`config.mk`:
```
export PLATFORM = ihp-sg13g2
export DESIGN_NAME = lsu_store_buffer
export DESIGN_NICKNAME = d
export VERILOG_FILES = /design/src/rtl/lsu_store_buffer.sv
export SDC_FILE = /design/constraint.sdc
export NUM_CORES = 1
export LEC_CHECK = 0
export ABC_CLOCK_PERIOD_IN_PS = 3400
export CAP_MARGIN = 10
export CORE_UTILIZATION = 60
export DETAILED_ROUTE_END_ITERATION = 16
export DONT_BUFFER_PORTS = 1
export MAX_ROUTING_LAYER = Metal4
export PLACE_DENSITY = 0.77
export SYNTH_ARGS = -nofsm -noshare
export SYNTH_HDL_FRONTEND = slang
export SYNTH_SLANG_ARGS = --single-unit
```
`constraint.sdc`:
```
create_clock -name SYS_clk -period 3.4 [get_ports SYS_clk]
set_input_delay 0 -clock SYS_clk [delete_from_list [all_inputs] [get_ports SYS_clk]]
set_output_delay 0 -clock SYS_clk [all_outputs]
set_load 0.1 [all_outputs]
```
`src/rtl/lsu_store_buffer.sv`:
```
// Load/store unit in front of a byte-addressed big-endian data memory.
// Stores are posted to a small FIFO and drained one per cycle; loads read directly unless they overlap a buffered store.
module lsu_store_buffer #(
    parameter int unsigned SB_DEPTH  = 4,
    parameter int unsigned MEM_BYTES = 100
) (
    input  logic        SYS_clk,
    input  logic        SYS_reset,
    input  logic        LSU_req_valid,
    output logic        LSU_req_ready,
    input  logic        LSU_req_is_store,
    input  logic [1:0]  LSU_req_length,
    input  logic        LSU_req_signed,
    input  logic [31:0] LSU_req_address,
    input  logic [31:0] LSU_req_wdata,
    input  logic        SB_drain_hold,
    output logic        LSU_rsp_valid,
    output logic [31:0] LSU_rsp_data,
    output logic        LSU_rsp_error,
    output logic        LSU_sb_empty,
    output logic [31:0] MEM_read_address,
    output logic [1:0]  MEM_read_length,
    output logic        MEM_read_signed,
    input  logic [31:0] MEM_read_data,
    output logic [31:0] MEM_write_address,
    output logic [1:0]  MEM_write_length,
    output logic [31:0] MEM_write_data
);
    localparam int unsigned PTR_W = $clog2(SB_DEPTH);
    localparam int unsigned CNT_W = PTR_W + 1;

    logic [31:0]      sb_addr_q [SB_DEPTH];
    logic [1:0]       sb_len_q  [SB_DEPTH];
    logic [31:0]      sb_data_q [SB_DEPTH];
    logic [PTR_W-1:0] head_q, head_d, tail_q, tail_d;
    logic [CNT_W-1:0] count_q, count_d;
    logic             rsp_valid_q, rsp_valid_d, rsp_error_q, rsp_error_d;
    logic [31:0]      rsp_data_q, rsp_data_d;

    logic [32:0]      req_lo, req_end, slot_lo, slot_hi;
    logic [PTR_W-1:0] slot_off;
    logic             req_err, overlap, accept, push, pop, load_acc;

    function automatic logic [32:0] nbytes(input logic [1:0] len);
        case (len)
            2'b01:   return 33'd1;
            2'b10:   return 33'd2;
            2'b11:   return 33'd4;
            default: return 33'd0;
        endcase
    endfunction

    // Request decode, range check and overlap search over the live FIFO slots.
    always_comb begin
        req_lo   = {1'b0, LSU_req_address};
        req_end  = req_lo + nbytes(LSU_req_length);
        req_err  = (LSU_req_length == 2'b00) || (req_end > 33'(MEM_BYTES));
        overlap  = 1'b0;
        slot_off = '0;
        slot_lo  = '0;
        slot_hi  = '0;
        for (int unsigned i = 0; i < SB_DEPTH; i++) begin
            slot_off = PTR_W'(i) - head_q;
            slot_lo  = {1'b0, sb_addr_q[PTR_W'(i)]};
            slot_hi  = slot_lo + nbytes(sb_len_q[PTR_W'(i)]);
            if ((CNT_W'(slot_off) < count_q) && (slot_lo < req_end) && (req_lo < slot_hi)) begin
                overlap = 1'b1;
            end
        end
    end

    always_comb begin
        LSU_req_ready = 1'b0;
        if (!SYS_reset) begin
            if (req_err)               LSU_req_ready = 1'b1;
            else if (LSU_req_is_store) LSU_req_ready = (count_q < CNT_W'(SB_DEPTH));
            else                       LSU_req_ready = !overlap;
        end
        accept   = LSU_req_valid && LSU_req_ready;
        push     = accept && LSU_req_is_store && !req_err;
        load_acc = accept && !LSU_req_is_store && !req_err;
        pop      = !SYS_reset && (count_q != '0) && !SB_drain_hold;
    end

    // Memory ports: read port follows an accepted load, write port follows the draining head.
    always_comb begin
        MEM_read_address  = '0;
        MEM_read_length   = 2'b00;
        MEM_read_signed   = 1'b0;
        MEM_write_address = '0;
        MEM_write_length  = 2'b00;
        MEM_write_data    = '0;
        if (load_acc) begin
            MEM_read_address = LSU_req_address;
            MEM_read_length  = LSU_req_length;
            MEM_read_signed  = LSU_req_signed;
        end
        if (pop) begin
            MEM_write_address = sb_addr_q[head_q];
            MEM_write_length  = sb_len_q[head_q];
            MEM_write_data    = sb_data_q[head_q];
        end
    end

    always_comb begin
        head_d      = head_q;
        tail_d      = tail_q;
        count_d     = count_q;
        rsp_valid_d = accept;
        rsp_error_d = accept && req_err;
        if (pop)  head_d = head_q + PTR_W'(1);
        if (push) tail_d = tail_q + PTR_W'(1);
        if (push && !pop)      count_d = count_q + CNT_W'(1);
        else if (pop && !push) count_d = count_q - CNT_W'(1);
    end

    assign rsp_data_d = load_acc ? MEM_read_data : 32'h0;

    always_ff @(posedge SYS_clk) begin
        if (SYS_reset) begin
            head_q      <= '0;
            tail_q      <= '0;
            count_q     <= '0;
            rsp_valid_q <= 1'b0;
            rsp_error_q <= 1'b0;
            rsp_data_q  <= '0;
        end else begin
            head_q      <= head_d;
            tail_q      <= tail_d;
            count_q     <= count_d;
            rsp_valid_q <= rsp_valid_d;
            rsp_error_q <= rsp_error_d;
            rsp_data_q  <= rsp_data_d;
        end
    end

    // Entry storage needs no reset; validity is tracked by head/count.
    always_ff @(posedge SYS_clk) begin
        if (push) begin
            sb_addr_q[tail_q] <= LSU_req_address;
            sb_len_q[tail_q]  <= LSU_req_length;
            sb_data_q[tail_q] <= LSU_req_wdata;
        end
    end

    assign LSU_rsp_valid = rsp_valid_q;
    assign LSU_rsp_error = rsp_error_q;
    assign LSU_rsp_data  = rsp_data_q;
    assign LSU_sb_empty  = (count_q == '0);
endmodule

```
==> results.py, run 1 <==
metrics = {
    "placed_design": {
        "io_buffers": 0,
        "hpwlAfterDp_um": 95400,
        "placed_cell_area_sq_um": 48500,
        "place.gp.congestion": 0.744,
    },
    "timing": {
        "fin_crit_ns": 3.32,
        "period_share": 0.975,
        "final_hold_viol_count": 0,
        "setup_viol": 0,
        "fmax_mhz": 302,
        "tightest_slew_ns": 0.514,
        "slew_headroom": 0.795,
        "drv_fanout": 0,
        "slew_violations": 0,
        "final.setup_skew_ns": 0.0138,
    },
    "logic_synthesis": {
        "synthDistinctLibCells": 37,
        "yosys_warnings": 1,
        "yosysSeqAreaShare": 0.318,
        "syn-cell-area_sq_um": 47200,
        "synth_top_area_cell": "dfrbpq_1",
        "ys_ff_latch": 307,
        "syn_area_per_cell_sq_um": 14.3,
        "ys_top_cells_by_area": "dfrbpq_1, mux2_1, mux4_1, buf_1, o21ai_1",
        "netlist.area_leader.share": 0.318,
        "synth_ff_type": "dfrbpq_1",
        "synthesis.instances": 3302,
    },
    "global_routing": {
        "grt_usage": 0.219,
        "grt_max_degree": 31,
        "grt_pass1_vias": 24800,
        "grt_overflow": 0,
        "grt_pass1_wl_um": 186000,
        "antenna_found_initial": 0,
    },
    "finish": {
        "nets": 3832,
        "layout-drive-gt1-share": 0.0759,
        "area_growth_pct": 12.5,
        "final_area_sq_um": 53200,
        "utilization": 0.687,
        "filler_cell_count": 3663,
        "layout.area.seq_sq_um": 15100,
        "antenna-diode-count": 0,
        "multiInputGateArea_sq_um": 27100,
    },
    "setup_path": {
        "critPathMaxStageDelay_ns": 0.37,
        "crit_slowest_cell": "dlygate4sd3_1",
        "worst_setup_path_end_kind": "flip-flop",
        "worstPathRequired_ns": 3.56,
        "worstSetupPathType": "flip-flop to flip-flop",
        "crit_path_start_kind": "flip-flop",
        "path_buf_inv": 9,
        "critPathMaxFanout": 8,
        "crit_arrival_ns": 3.47,
        "path_delay_family": "buffers and inverters",
        "crit_chain": "and2_1, nand4_1, buf_4, buf_4, nor4_2, buf_2, nand3_1, mux2_1, a22oi_1, a221oi_1, nand3_1, buf_2, nand4_1, and4_1, buf_8, a21oi_2, o21ai_1, buf_8, buf_8, buf_1, nor4_1, dlygate4sd3_1",
        "crit_top_cell": "buf_8",
    },
    "cts": {
        "root_buffer": "buf_16",
        "cts_tree": "done",
        "htree_num_levels": 3,
        "cts_buffer_depth": 3,
        "clkTransAtPathRegs_ns": 0.03,
        "numCtsBuffers": 48,
        "clock_latency_ns": 0.28,
        "cts_num_sinks": 307,
    },
    "die": {
        "core_area_sq_um": 77400,
        "die_w_um": 316,
        "dieHeight_um": 316,
        "row_count": 73,
        "ios": 241,
        "tap_cells": 0,
        "initial_core_util": 0.611,
        "dieArea_sq_um": 99600,
    },
    "power": {
        "p_leak_nw": 1840,
        "p_sw_mw": 1.53,
        "swShare": 0.177,
        "p_clk_frac": 0.383,
        "p_int_mw": 7.11,
        "comb_power_share": 0.062,
        "ir_drop_mv": 3.81,
        "seqPwrFrac": 0.554,
        "power_density_nw_per_um2": 162,
    },
    "route": {
        "wl_um": 127000,
        "avgViaCountPerCell": 7.21,
        "ant_nets": 0,
        "remaining_drc_errors": 0,
        "detail_route.first_pass.iterations": 5,
        "dr.first_iter.drc_count": 3121,
        "vias": 26900,
        "wire_per_inst_um": 34.0,
    },
    "flow_run": {
        "drv_cap": 0,
    },
    "status": {
        "status": "finished clean",
    },
    "min_path": {
        "holdCritPathClass": "input pin to output pin",
    },
}
power groups by stage:
stage | Combinational, mW | Clock (mW) | Sequential [mW]
after global routing | 0.576 | 3.43 | 4.79
after CTS | 0.503 | 3.28 | 4.79
after global placement | 0.413 | 0 | 4.83
after floorplan | 0.425 | 0 | 4.83
after detailed placement | 0.421 | 0 | 4.83
final | 0.539 | 3.31 | 4.79
cell usage after synthesis (106+ instances only):
master,n
dfrbpq_1,307
inv_1,150
nor2_1,229
xnor2_1,112
buf_1,329
and2_1,110
o21ai_1,251
nand3_1,141
mux2_1,179
nor3_1,106
a21oi_1,181
nand2_1,202
kinds of logic (layout without fill, tap and decap cells):
kind of cell	count (synthesis)	count (layout)	synth area share
AND/OR/NAND/NOR	1331	1331	0.261
AO/OA/AOI/OAI	650	650	0.142
buffers and inverters	629	725	0.114
flip-flops	307	307	0.318
multiplexers	245	245	0.122
XOR/XNOR	138	138	0.0424
other	2	332	0.000307
metal layers:
layer,track usage,up-vias,routed length (um)
Metal5,-,-,0
Metal3,0.247,1857,55600
Metal2,0.395,12600,59500
Metal1,-,12400,-
Metal4,0.00760,0,11600
registers in the layout, indices dropped and copies added (netlist names), named ones only:
name           cells
sb_addr_q        128
sb_len_q           8
head_q             2
sb_data_q        128
LSU_rsp_error      1
tail_q             2
count_q            3
LSU_rsp_valid      1
LSU_rsp_data      32
placed cells by master, fill, tap and decap left out, types with 99 or more instances in the layout:
| master | n |
|---|---|
| buf_1 | 313 |
| o21ai_1 | 251 |
| inv_1 | 150 |
| dfrbpq_1 | 292 |
| nor3_1 | 99 |
| nand3_1 | 141 |
| nand2_1 | 196 |
| mux2_1 | 179 |
| nor2_1 | 225 |
| xnor2_1 | 112 |
| a21oi_1 | 177 |
| tiehi | 307 |
| and2_1 | 107 |
area by class of cell:
cell class	instances	share of cell area
multi-input combinational	2364	0.509
sequential	307	0.283
timing repair buffer	525	0.104
tie	332	0.0453
clock buffer	50	0.0427
inverter	150	0.0154
per-stage QoR:
step | hold WS [ns] | power, mW | setup WS [ns] | std cells | setup TNS [ns]
floorplan | 0.0903 | 5.25 | -0.0862 | 3632 | -0.689
global placement | 0.0741 | 5.24 | -0.0436 | 3512 | -0.692
detailed placement | 0.0764 | 5.25 | -0.236 | 3514 | -2.64
CTS | 0.121 | 8.57 | -0.0134 | 3661 | -0.0134
global route | 0.134 | 8.79 | -0.123 | 3728 | -0.298
finish | 0.148 | 8.64 | 0.0849 | 3728 | 0
worst register-to-register path: cells and delay by family (launching register included):
| family | cells | stage delay [ns] |
|---|---|---|
| flops | 1 | 0.20 |
| compound gates | 4 | 0.44 |
| simple gates | 8 | 1.12 |
| mux | 1 | 0.18 |
| buf+inv | 9 | 1.23 |
final timing paths:
kind                                 end  cells after the start  slack, ns                  startpoint
min reg2reg   sb_addr_q[2][15]$_DFFE_PP_                      1       0.29  sb_addr_q[2][15]$_DFFE_PP_
max reg2reg  LSU_rsp_data[15]$_SDFF_PP0_                     22       0.08   sb_addr_q[1][6]$_DFFE_PP_
min                      MEM_read_signed                      2       0.15            LSU_req_is_store
max          LSU_rsp_data[15]$_SDFF_PP0_                     22       0.08   sb_addr_q[1][6]$_DFFE_PP_
repair_timing:
item	in CTS	in global routing
gates resized for setup	17	76
endpoints found under the setup margin	188	210
endpoints found under the hold margin	207	0
hold buffers	80	0
setup buffers	17	63
pin swaps	21	68
Power figures use the tool's default switching activity.
==> run 2: changes to the inputs <==
--- a/config.mk
+++ b/config.mk
@@ -8,6 +8,7 @@
 export ABC_CLOCK_PERIOD_IN_PS = 3400
 export CAP_MARGIN = 10
 export CORE_UTILIZATION = 60
+export CTS_BUF_LIST = sg13g2_buf_8
 export DETAILED_ROUTE_END_ITERATION = 16
 export DONT_BUFFER_PORTS = 1
 export MAX_ROUTING_LAYER = Metal4
==> run 2 against run 1 <==
Effect of this change: wire length fell by 0.86%; combinational power rose by 2%; global-route usage fell by 0.27 points; non-clock buffer count fell by 14; clock power fell by 37%; power fell by 14%; first-iteration DRC count fell by 2.4%; worst hold slack got worse by 0.039 ns; largest cell class unchanged.
==> results.py, run 2 (synthesis results as in run 1) <==
metrics = {
    "setup_path": {
        "critPathMaxFanout": 8,
        "worstPathRequired_ns": 3.40,
        "crit_arrival_ns": 3.34,
        "crit_chain": "nand3_1, buf_1, a21o_2, nor4_2, buf_2, buf_1, nand2_1, a22oi_1, nand2b_1, a22oi_1, a221oi_1, nand3_1, buf_2, nand4_1, and4_1, buf_8, a21oi_2, o21ai_1, buf_8, buf_16, buf_16, nor4_2, buf_8",
        "worst_setup_path_end_kind": "output pin",
        "path_delay_family": "simple AND/OR/NAND/NOR gates",
        "crit_top_cell": "buf_8",
        "reg2reg_to": "sb_data_q[2][23]$_DFFE_PP_",
        "critPathMaxStageDelay_ns": 0.29,
        "path_buf_inv": 9,
        "rrSetupSlack_ns": 0.14,
        "crit_path_start_kind": "flip-flop",
        "reg2reg_depth": 22,
        "worstSetupPathType": "flip-flop to output pin",
        "r2r_start": "sb_addr_q[1][1]$_DFFE_PP_",
        "crit_slowest_cell": "nand3_1",
    },
    "finish": {
        "final_cell_mix": "tiehi, buf_1, dfrbpq_1",
        "final_common_cell": "tiehi",
        "final_area_sq_um": 52200,
        "nets": 3819,
        "filler_cell_count": 3802,
        "stdcell_count": 3720,
        "antenna-diode-count": 0,
        "multiInputGateArea_sq_um": 27100,
        "area_growth_pct": 10.4,
        "layout-drive-gt1-share": 0.0761,
        "layout.area.seq_sq_um": 15100,
    },
    "timing": {
        "setup_viol": 0,
        "rsz0062_at_grt": "yes",
        "fin_hold_ws_ns": 0.109,
        "slew_headroom": 0.805,
        "final_hold_viol_count": 0,
        "period_share": 0.982,
        "slew_violations": 0,
        "fmax_mhz": 299,
        "tightest_slew_ns": 0.488,
        "fin_crit_ns": 3.34,
        "final.setup_skew_ns": 0.0165,
        "setup_tns_ns": 0,
        "drv_fanout": 0,
    },
    "route": {
        "vias": 26700,
        "detail_route.first_pass.iterations": 5,
        "avgViaCountPerCell": 7.17,
        "wl_um": 126000,
        "remaining_drc_errors": 0,
        "ant_nets": 0,
        "wire_per_inst_um": 33.8,
        "dr.first_iter.drc_count": 3045,
    },
    "cts": {
        "clock_latency_ns": 0.31,
        "cts_buffer_depth": 3,
        "clkTransAtPathRegs_ns": 0.04,
        "root_buffer": "buf_8",
        "cts_num_sinks": 307,
        "cts_tree": "done",
        "htree_num_levels": 3,
        "numCtsBuffers": 49,
    },
    "die": {
        "initial_core_util": 0.611,
        "row_count": 73,
        "core_area_sq_um": 77400,
        "dieHeight_um": 316,
        "tap_cells": 0,
        "die_w_um": 316,
        "ios": 241,
        "dieArea_sq_um": 99600,
    },
    "placed_design": {
        "hpwlAfterDp_um": 95400,
        "placed_cell_area_sq_um": 48500,
        "io_buffers": 0,
        "place.gp.congestion": 0.744,
        "dp.cells": 3514,
    },
    "global_routing": {
        "grt_usage": 0.216,
        "antenna_found_initial": 0,
        "grt_pass1_wl_um": 184000,
        "grt_max_degree": 31,
        "grt_overflow": 0,
        "grt_pass1_vias": 24600,
    },
    "min_path": {
        "holdCritPathClass": "input pin to flip-flop",
        "hold_path_depth": 5,
        "hp-start": "LSU_req_valid",
        "min_to": "sb_addr_q[3][30]$_DFFE_PP_",
    },
    "power": {
        "ir_drop_mv": 3.42,
        "p_total_mw": 7.41,
        "p_leak_nw": 1860,
        "power_density_nw_per_um2": 142,
    },
    "status": {
        "status": "finished clean",
    },
    "flow_run": {
        "drv_cap": 0,
    },
}
[run 2: metal layers]
layer	up-vias	global-route usage	routed length (um)
Metal1	12300	-	-
Metal2	12500	0.385	58500
Metal3	1860	0.247	55400
Metal4	0	0.00820	11700
Metal5	-	-	0
[run 2: timing repair]
item	4_1_cts	5_1_grt
endpoints found under the setup margin	178	201
endpoints found under the hold margin	207	2
setup buffers	25	45
hold buffers	79	1
resized for setup	21	85
pin swaps	26	51
[run 2: per-stage QoR]
step | worst slack (ns) | util
2_1_floorplan | -0.0862 | -
5_1_grt | -0.0956 | 0.674
3_3_place_gp | -0.0436 | 0.627
3_5_place_dp | -0.236 | 0.627
6_report | 0.0611 | 0.674
4_1_cts | -0.00646 | 0.663
[run 2: how the worst max path moves through the flow]
stage	cells past startpoint	endpoint	slack (ns)	from
floorplan	18	MEM_read_address[0]	-0.09	sb_addr_q[1][6]$_DFFE_PP_
global placement	19	sb_addr_q[2][0]$_DFFE_PP_	-0.04	sb_addr_q[3][3]$_DFFE_PP_
detailed placement	20	sb_addr_q[2][0]$_DFFE_PP_	-0.24	sb_addr_q[3][0]$_DFFE_PP_
CTS	20	LSU_req_ready	-0.006	sb_addr_q[3][8]$_DFFE_PP_
global route	22	MEM_read_signed	-0.1	sb_addr_q[1][3]$_DFFE_PP_
finish	23	MEM_read_signed	0.06	sb_addr_q[1][1]$_DFFE_PP_
[run 2: area by class of cell]
| type | count | share of cell area |
|---|---|---|
| clock inverters | 6 | 0.000765 |
| flip-flops and latches | 307 | 0.289 |
| repair buffers | 511 | 0.107 |
| clock buffers | 50 | 0.0226 |
| inverters | 150 | 0.0159 |
| multi-input cells | 2364 | 0.519 |
| tie cells | 332 | 0.0462 |
[run 2: worst register-to-register path, delay by kind of cell (launching register included)]
family / cells / stage delay (ns)
and+or+nand+nor: 8 / 1.09
AOI/OAI and AO/OA: 4 / 0.66
buffers and inverters: 9 / 1.01
DFF: 1 / 0.20
muxes: 1 / 0.16
[run 2: report_power, final]
part | switching [mW] | internal, mW
clock network | 0.990 | 1.09
registers | 0.00486 | 4.77
logic | 0.354 | 0.194
==> run 3: changes to the inputs <==
--- a/config.mk
+++ b/config.mk
@@ -5,6 +5,7 @@
 export SDC_FILE = /design/constraint.sdc
 export NUM_CORES = 1
 export LEC_CHECK = 0
+export ABC_AREA = 1
 export ABC_CLOCK_PERIOD_IN_PS = 3400
 export CAP_MARGIN = 10
 export CORE_UTILIZATION = 60
@@ -12,7 +13,7 @@
 export DETAILED_ROUTE_END_ITERATION = 16
 export DONT_BUFFER_PORTS = 1
 export MAX_ROUTING_LAYER = Metal4
-export PLACE_DENSITY = 0.77
+export PLACE_DENSITY = 0.78
 export SYNTH_ARGS = -nofsm -noshare
 export SYNTH_HDL_FRONTEND = slang
 export SYNTH_SLANG_ARGS = --single-unit
==> run 3 against run 2 <==
Effect of this change: the flow now finishes with violations (setup timing); utilization is 6.9 points higher; global-route usage is 1.3 points lower; synthesized area is 12% lower; fmax is 23% lower; flip-flop and latch count stayed put; via count is 6.5% lower; largest power group unchanged; highest routed layer unchanged.
==> results.py, run 3 <==
metrics = {
    "logic_synthesis": {
        "synth_most_common_cell": "nand2_1",
        "synth_mux_area_frac": 0,
        "ys_top_cells_by_area": "dfrbpq_1, nand2_1, o21ai_1, a21oi_1, nor2_1",
        "netlist.area_leader.share": 0.363,
        "synth_commonest_cells": "nand2_1, o21ai_1, dfrbpq_1, nor2_1, inv_1",
        "synth-compound-area-share": 0.150,
        "yosys_warnings": 1,
        "synth_simple_gate_area_frac": 0.319,
        "synth_top_area_cell": "dfrbpq_1",
        "synthesis.instances": 3316,
        "synth-xor-area-share": 0.0287,
        "yosysSeqAreaShare": 0.363,
        "syn-cell-area_sq_um": 41500,
        "synth_ff_type": "dfrbpq_1",
        "synth_comb_area_leader": "simple AND/OR/NAND/NOR gates",
        "synthDistinctLibCells": 37,
        "syn_area_per_cell_sq_um": 12.5,
        "ys_ff_latch": 307,
    },
    "timing": {
        "final_hold_viol_count": 0,
        "period_share": 1.27,
        "fmax_mhz": 231,
        "slew_headroom": 0.634,
        "setup_viol": 314,
        "rsz0062_at_grt": "yes",
        "tightest_slew_ns": 0.918,
        "fin_crit_ns": 4.33,
        "drv_fanout": 0,
        "setup_slack_ns": -0.926,
        "slew_violations": 0,
        "final.setup_skew_ns": 0.0231,
    },
    "cts": {
        "cts_buffer_depth": 3,
        "cts_num_sinks": 307,
        "numCtsBuffers": 48,
        "clock_latency_ns": 0.31,
        "clkTransAtPathRegs_ns": 0.04,
        "root_buffer": "buf_8",
        "htree_num_levels": 3,
        "cts_tree": "done",
    },
    "die": {
        "ios": 241,
        "core_area_sq_um": 68500,
        "initial_core_util": 0.606,
        "row_count": 69,
        "tap_cells": 0,
        "dieHeight_um": 298,
        "die_w_um": 298,
        "dieArea_sq_um": 88800,
    },
    "placed_design": {
        "place.gp.congestion": 0.676,
        "io_buffers": 0,
        "placed_cell_area_sq_um": 46600,
        "hpwlAfterDp_um": 78600,
    },
    "finish": {
        "final_common_cell": "nand2_1",
        "utilization": 0.744,
        "final_area_sq_um": 50900,
        "antenna-diode-count": 0,
        "nets": 4356,
        "area_growth_pct": 22.8,
        "final_cell_mix": "nand2_1, buf_1, o21ai_1",
        "layout-drive-gt1-share": 0.130,
    },
    "global_routing": {
        "antenna_found_initial": 0,
        "grt_pass1_vias": 23700,
        "grt_max_degree": 12,
        "grt_pass1_wl_um": 158000,
        "grt_overflow": 0,
        "grt_usage": 0.203,
    },
    "route": {
        "remaining_drc_errors": 0,
        "wl_metal3_um": 41600,
        "wl_metal4_um": 8790,
        "wl_um": 102000,
        "ant_nets": 0,
        "wl_metal2_um": 52100,
        "vias": 24900,
        "detail_route.first_pass.iterations": 5,
        "avgViaCountPerCell": 5.86,
        "wire_per_inst_um": 24.1,
        "dr.first_iter.drc_count": 1981,
    },
    "status": {
        "status": "finished, violations left",
        "violations": "setup timing",
    },
    "setup_path": {
        "worstPathRequired_ns": 3.40,
        "reg2reg_depth": 44,
        "worstSetupPathType": "flip-flop to output pin",
        "reg2reg_to": "LSU_rsp_data[10]$_SDFF_PP0_",
        "crit_arrival_ns": 4.33,
        "crit_slowest_cell": "dfrbpq_2",
        "critPathMaxStageDelay_ns": 0.21,
        "rrSetupSlack_ns": -0.90,
        "crit_path_start_kind": "flip-flop",
        "worst_setup_path_end_kind": "output pin",
        "critPathMaxFanout": 4,
        "r2r_start": "sb_len_q[2][0]$_DFFE_PP_",
    },
    "power": {
        "ir_drop_mv": 6.07,
        "power_density_nw_per_um2": 141,
        "p_leak_nw": 1440,
    },
    "min_path": {
        "holdCritPathClass": "input pin to flip-flop",
        "hold_path_depth": 5,
        "min_to": "sb_addr_q[1][15]$_DFFE_PP_",
        "hp-start": "LSU_req_is_store",
    },
    "flow_run": {
        "drv_cap": 0,
    },
}
run 3: changes by cell type after synthesis, sizes merged, moves of 66 or more:
cell,previous run,this run
mux4,66,0
o21ai,251,325
and2,110,7
buf,479,328
nand2,202,771
nor4,114,8
mux2,179,0
inv,150,323
nor2,260,348
a21oi,183,262
a221oi,89,1
run 3: worst max-delay path, delay by kind of cell, from the launching register on:
| family | cells | cell delay (ns) |
|---|---|---|
| AOI/OAI and AO/OA | 3 | 0.26 |
| buffers and inverters | 10 | 0.92 |
| DFF | 1 | 0.21 |
| and+or+nand+nor | 29 | 2.62 |
run 3: what timing repair did:
action                                 in CTS  in global routing
setup buffers                              88                 24
pin swaps                                  27                 38
hold buffers                               72                  0
endpoints found under the hold margin     180                  0
setup endpoints to repair                 314                314
resized for setup                         104                 46
run 3: layer usage:
metal	vias to the layer above	global-route usage	part of all wire
Metal5	-	-	0
Metal2	11200	0.377	0.51
Metal3	1358	0.214	0.41
Metal1	12400	-	-
Metal4	0	0.0134	0.086
run 3: kinds of logic after synthesis:
kind of cell           after synthesis
AND/OR/NAND/NOR                   1608
other                                2
AO/OA/AOI/OAI                      666
XOR/XNOR                            82
buffers and inverters              651
flip-flops                         307
run 3: final cells by class:
cell class / instances / area [sq um]
Clock buffer: 49 / 1160
Timing Repair Buffer: 884 / 9130
Fill cell: 3140 / 17500
Clock inverter: 4 / 23.6
Tie cell: 332 / 2410
Sequential cell: 307 / 15100
Inverter: 323 / 1940
Multi-Input combinational cell: 2356 / 21200
run 3: how the worst max path moves through the flow:
| stage | from | endpoint | slack [ns] | cells after the start |
|---|---|---|---|---|
| 2_1_floorplan | sb_len_q[1][1]$_DFFE_PP_ | MEM_read_address[0] | -0.25 | 42 |
| 3_3_place_gp | sb_len_q[3][1]$_DFFE_PP_ | sb_addr_q[1][20]$_DFFE_PP_ | -0.72 | 35 |
| 3_5_place_dp | sb_len_q[3][1]$_DFFE_PP_ | sb_data_q[3][16]$_DFFE_PP_ | -0.87 | 35 |
| 4_1_cts | sb_len_q[1][1]$_DFFE_PP_ | MEM_read_address[1] | -0.84 | 39 |
| 5_1_grt | sb_len_q[2][0]$_DFFE_PP_ | MEM_read_address[1] | -1.25 | 42 |
| 6_report | sb_len_q[2][0]$_DFFE_PP_ | MEM_read_address[1] | -0.93 | 42 |
run 3: metrics by stage:
step                setup TNS (ns)  hold WS [ns]  setup WS (ns)  cells  power (mW)
finish                     -239.74        0.0257         -0.926   4255        7.18
global route               -331.63        0.0221          -1.25   4255        7.36
CTS                        -201.12       0.00915         -0.841   4233        7.15
detailed placement         -229.36        0.0840         -0.870   4022        5.13
global placement           -186.31        0.0804         -0.721   4021        5.12
floorplan                   -56.81        0.0901         -0.249   3646        5.08
run 3: where the power goes:
group	switching, mW	internal [mW]
Sequential	0.00443	4.72
Clock	0.946	1.07
Combinational	0.293	0.151
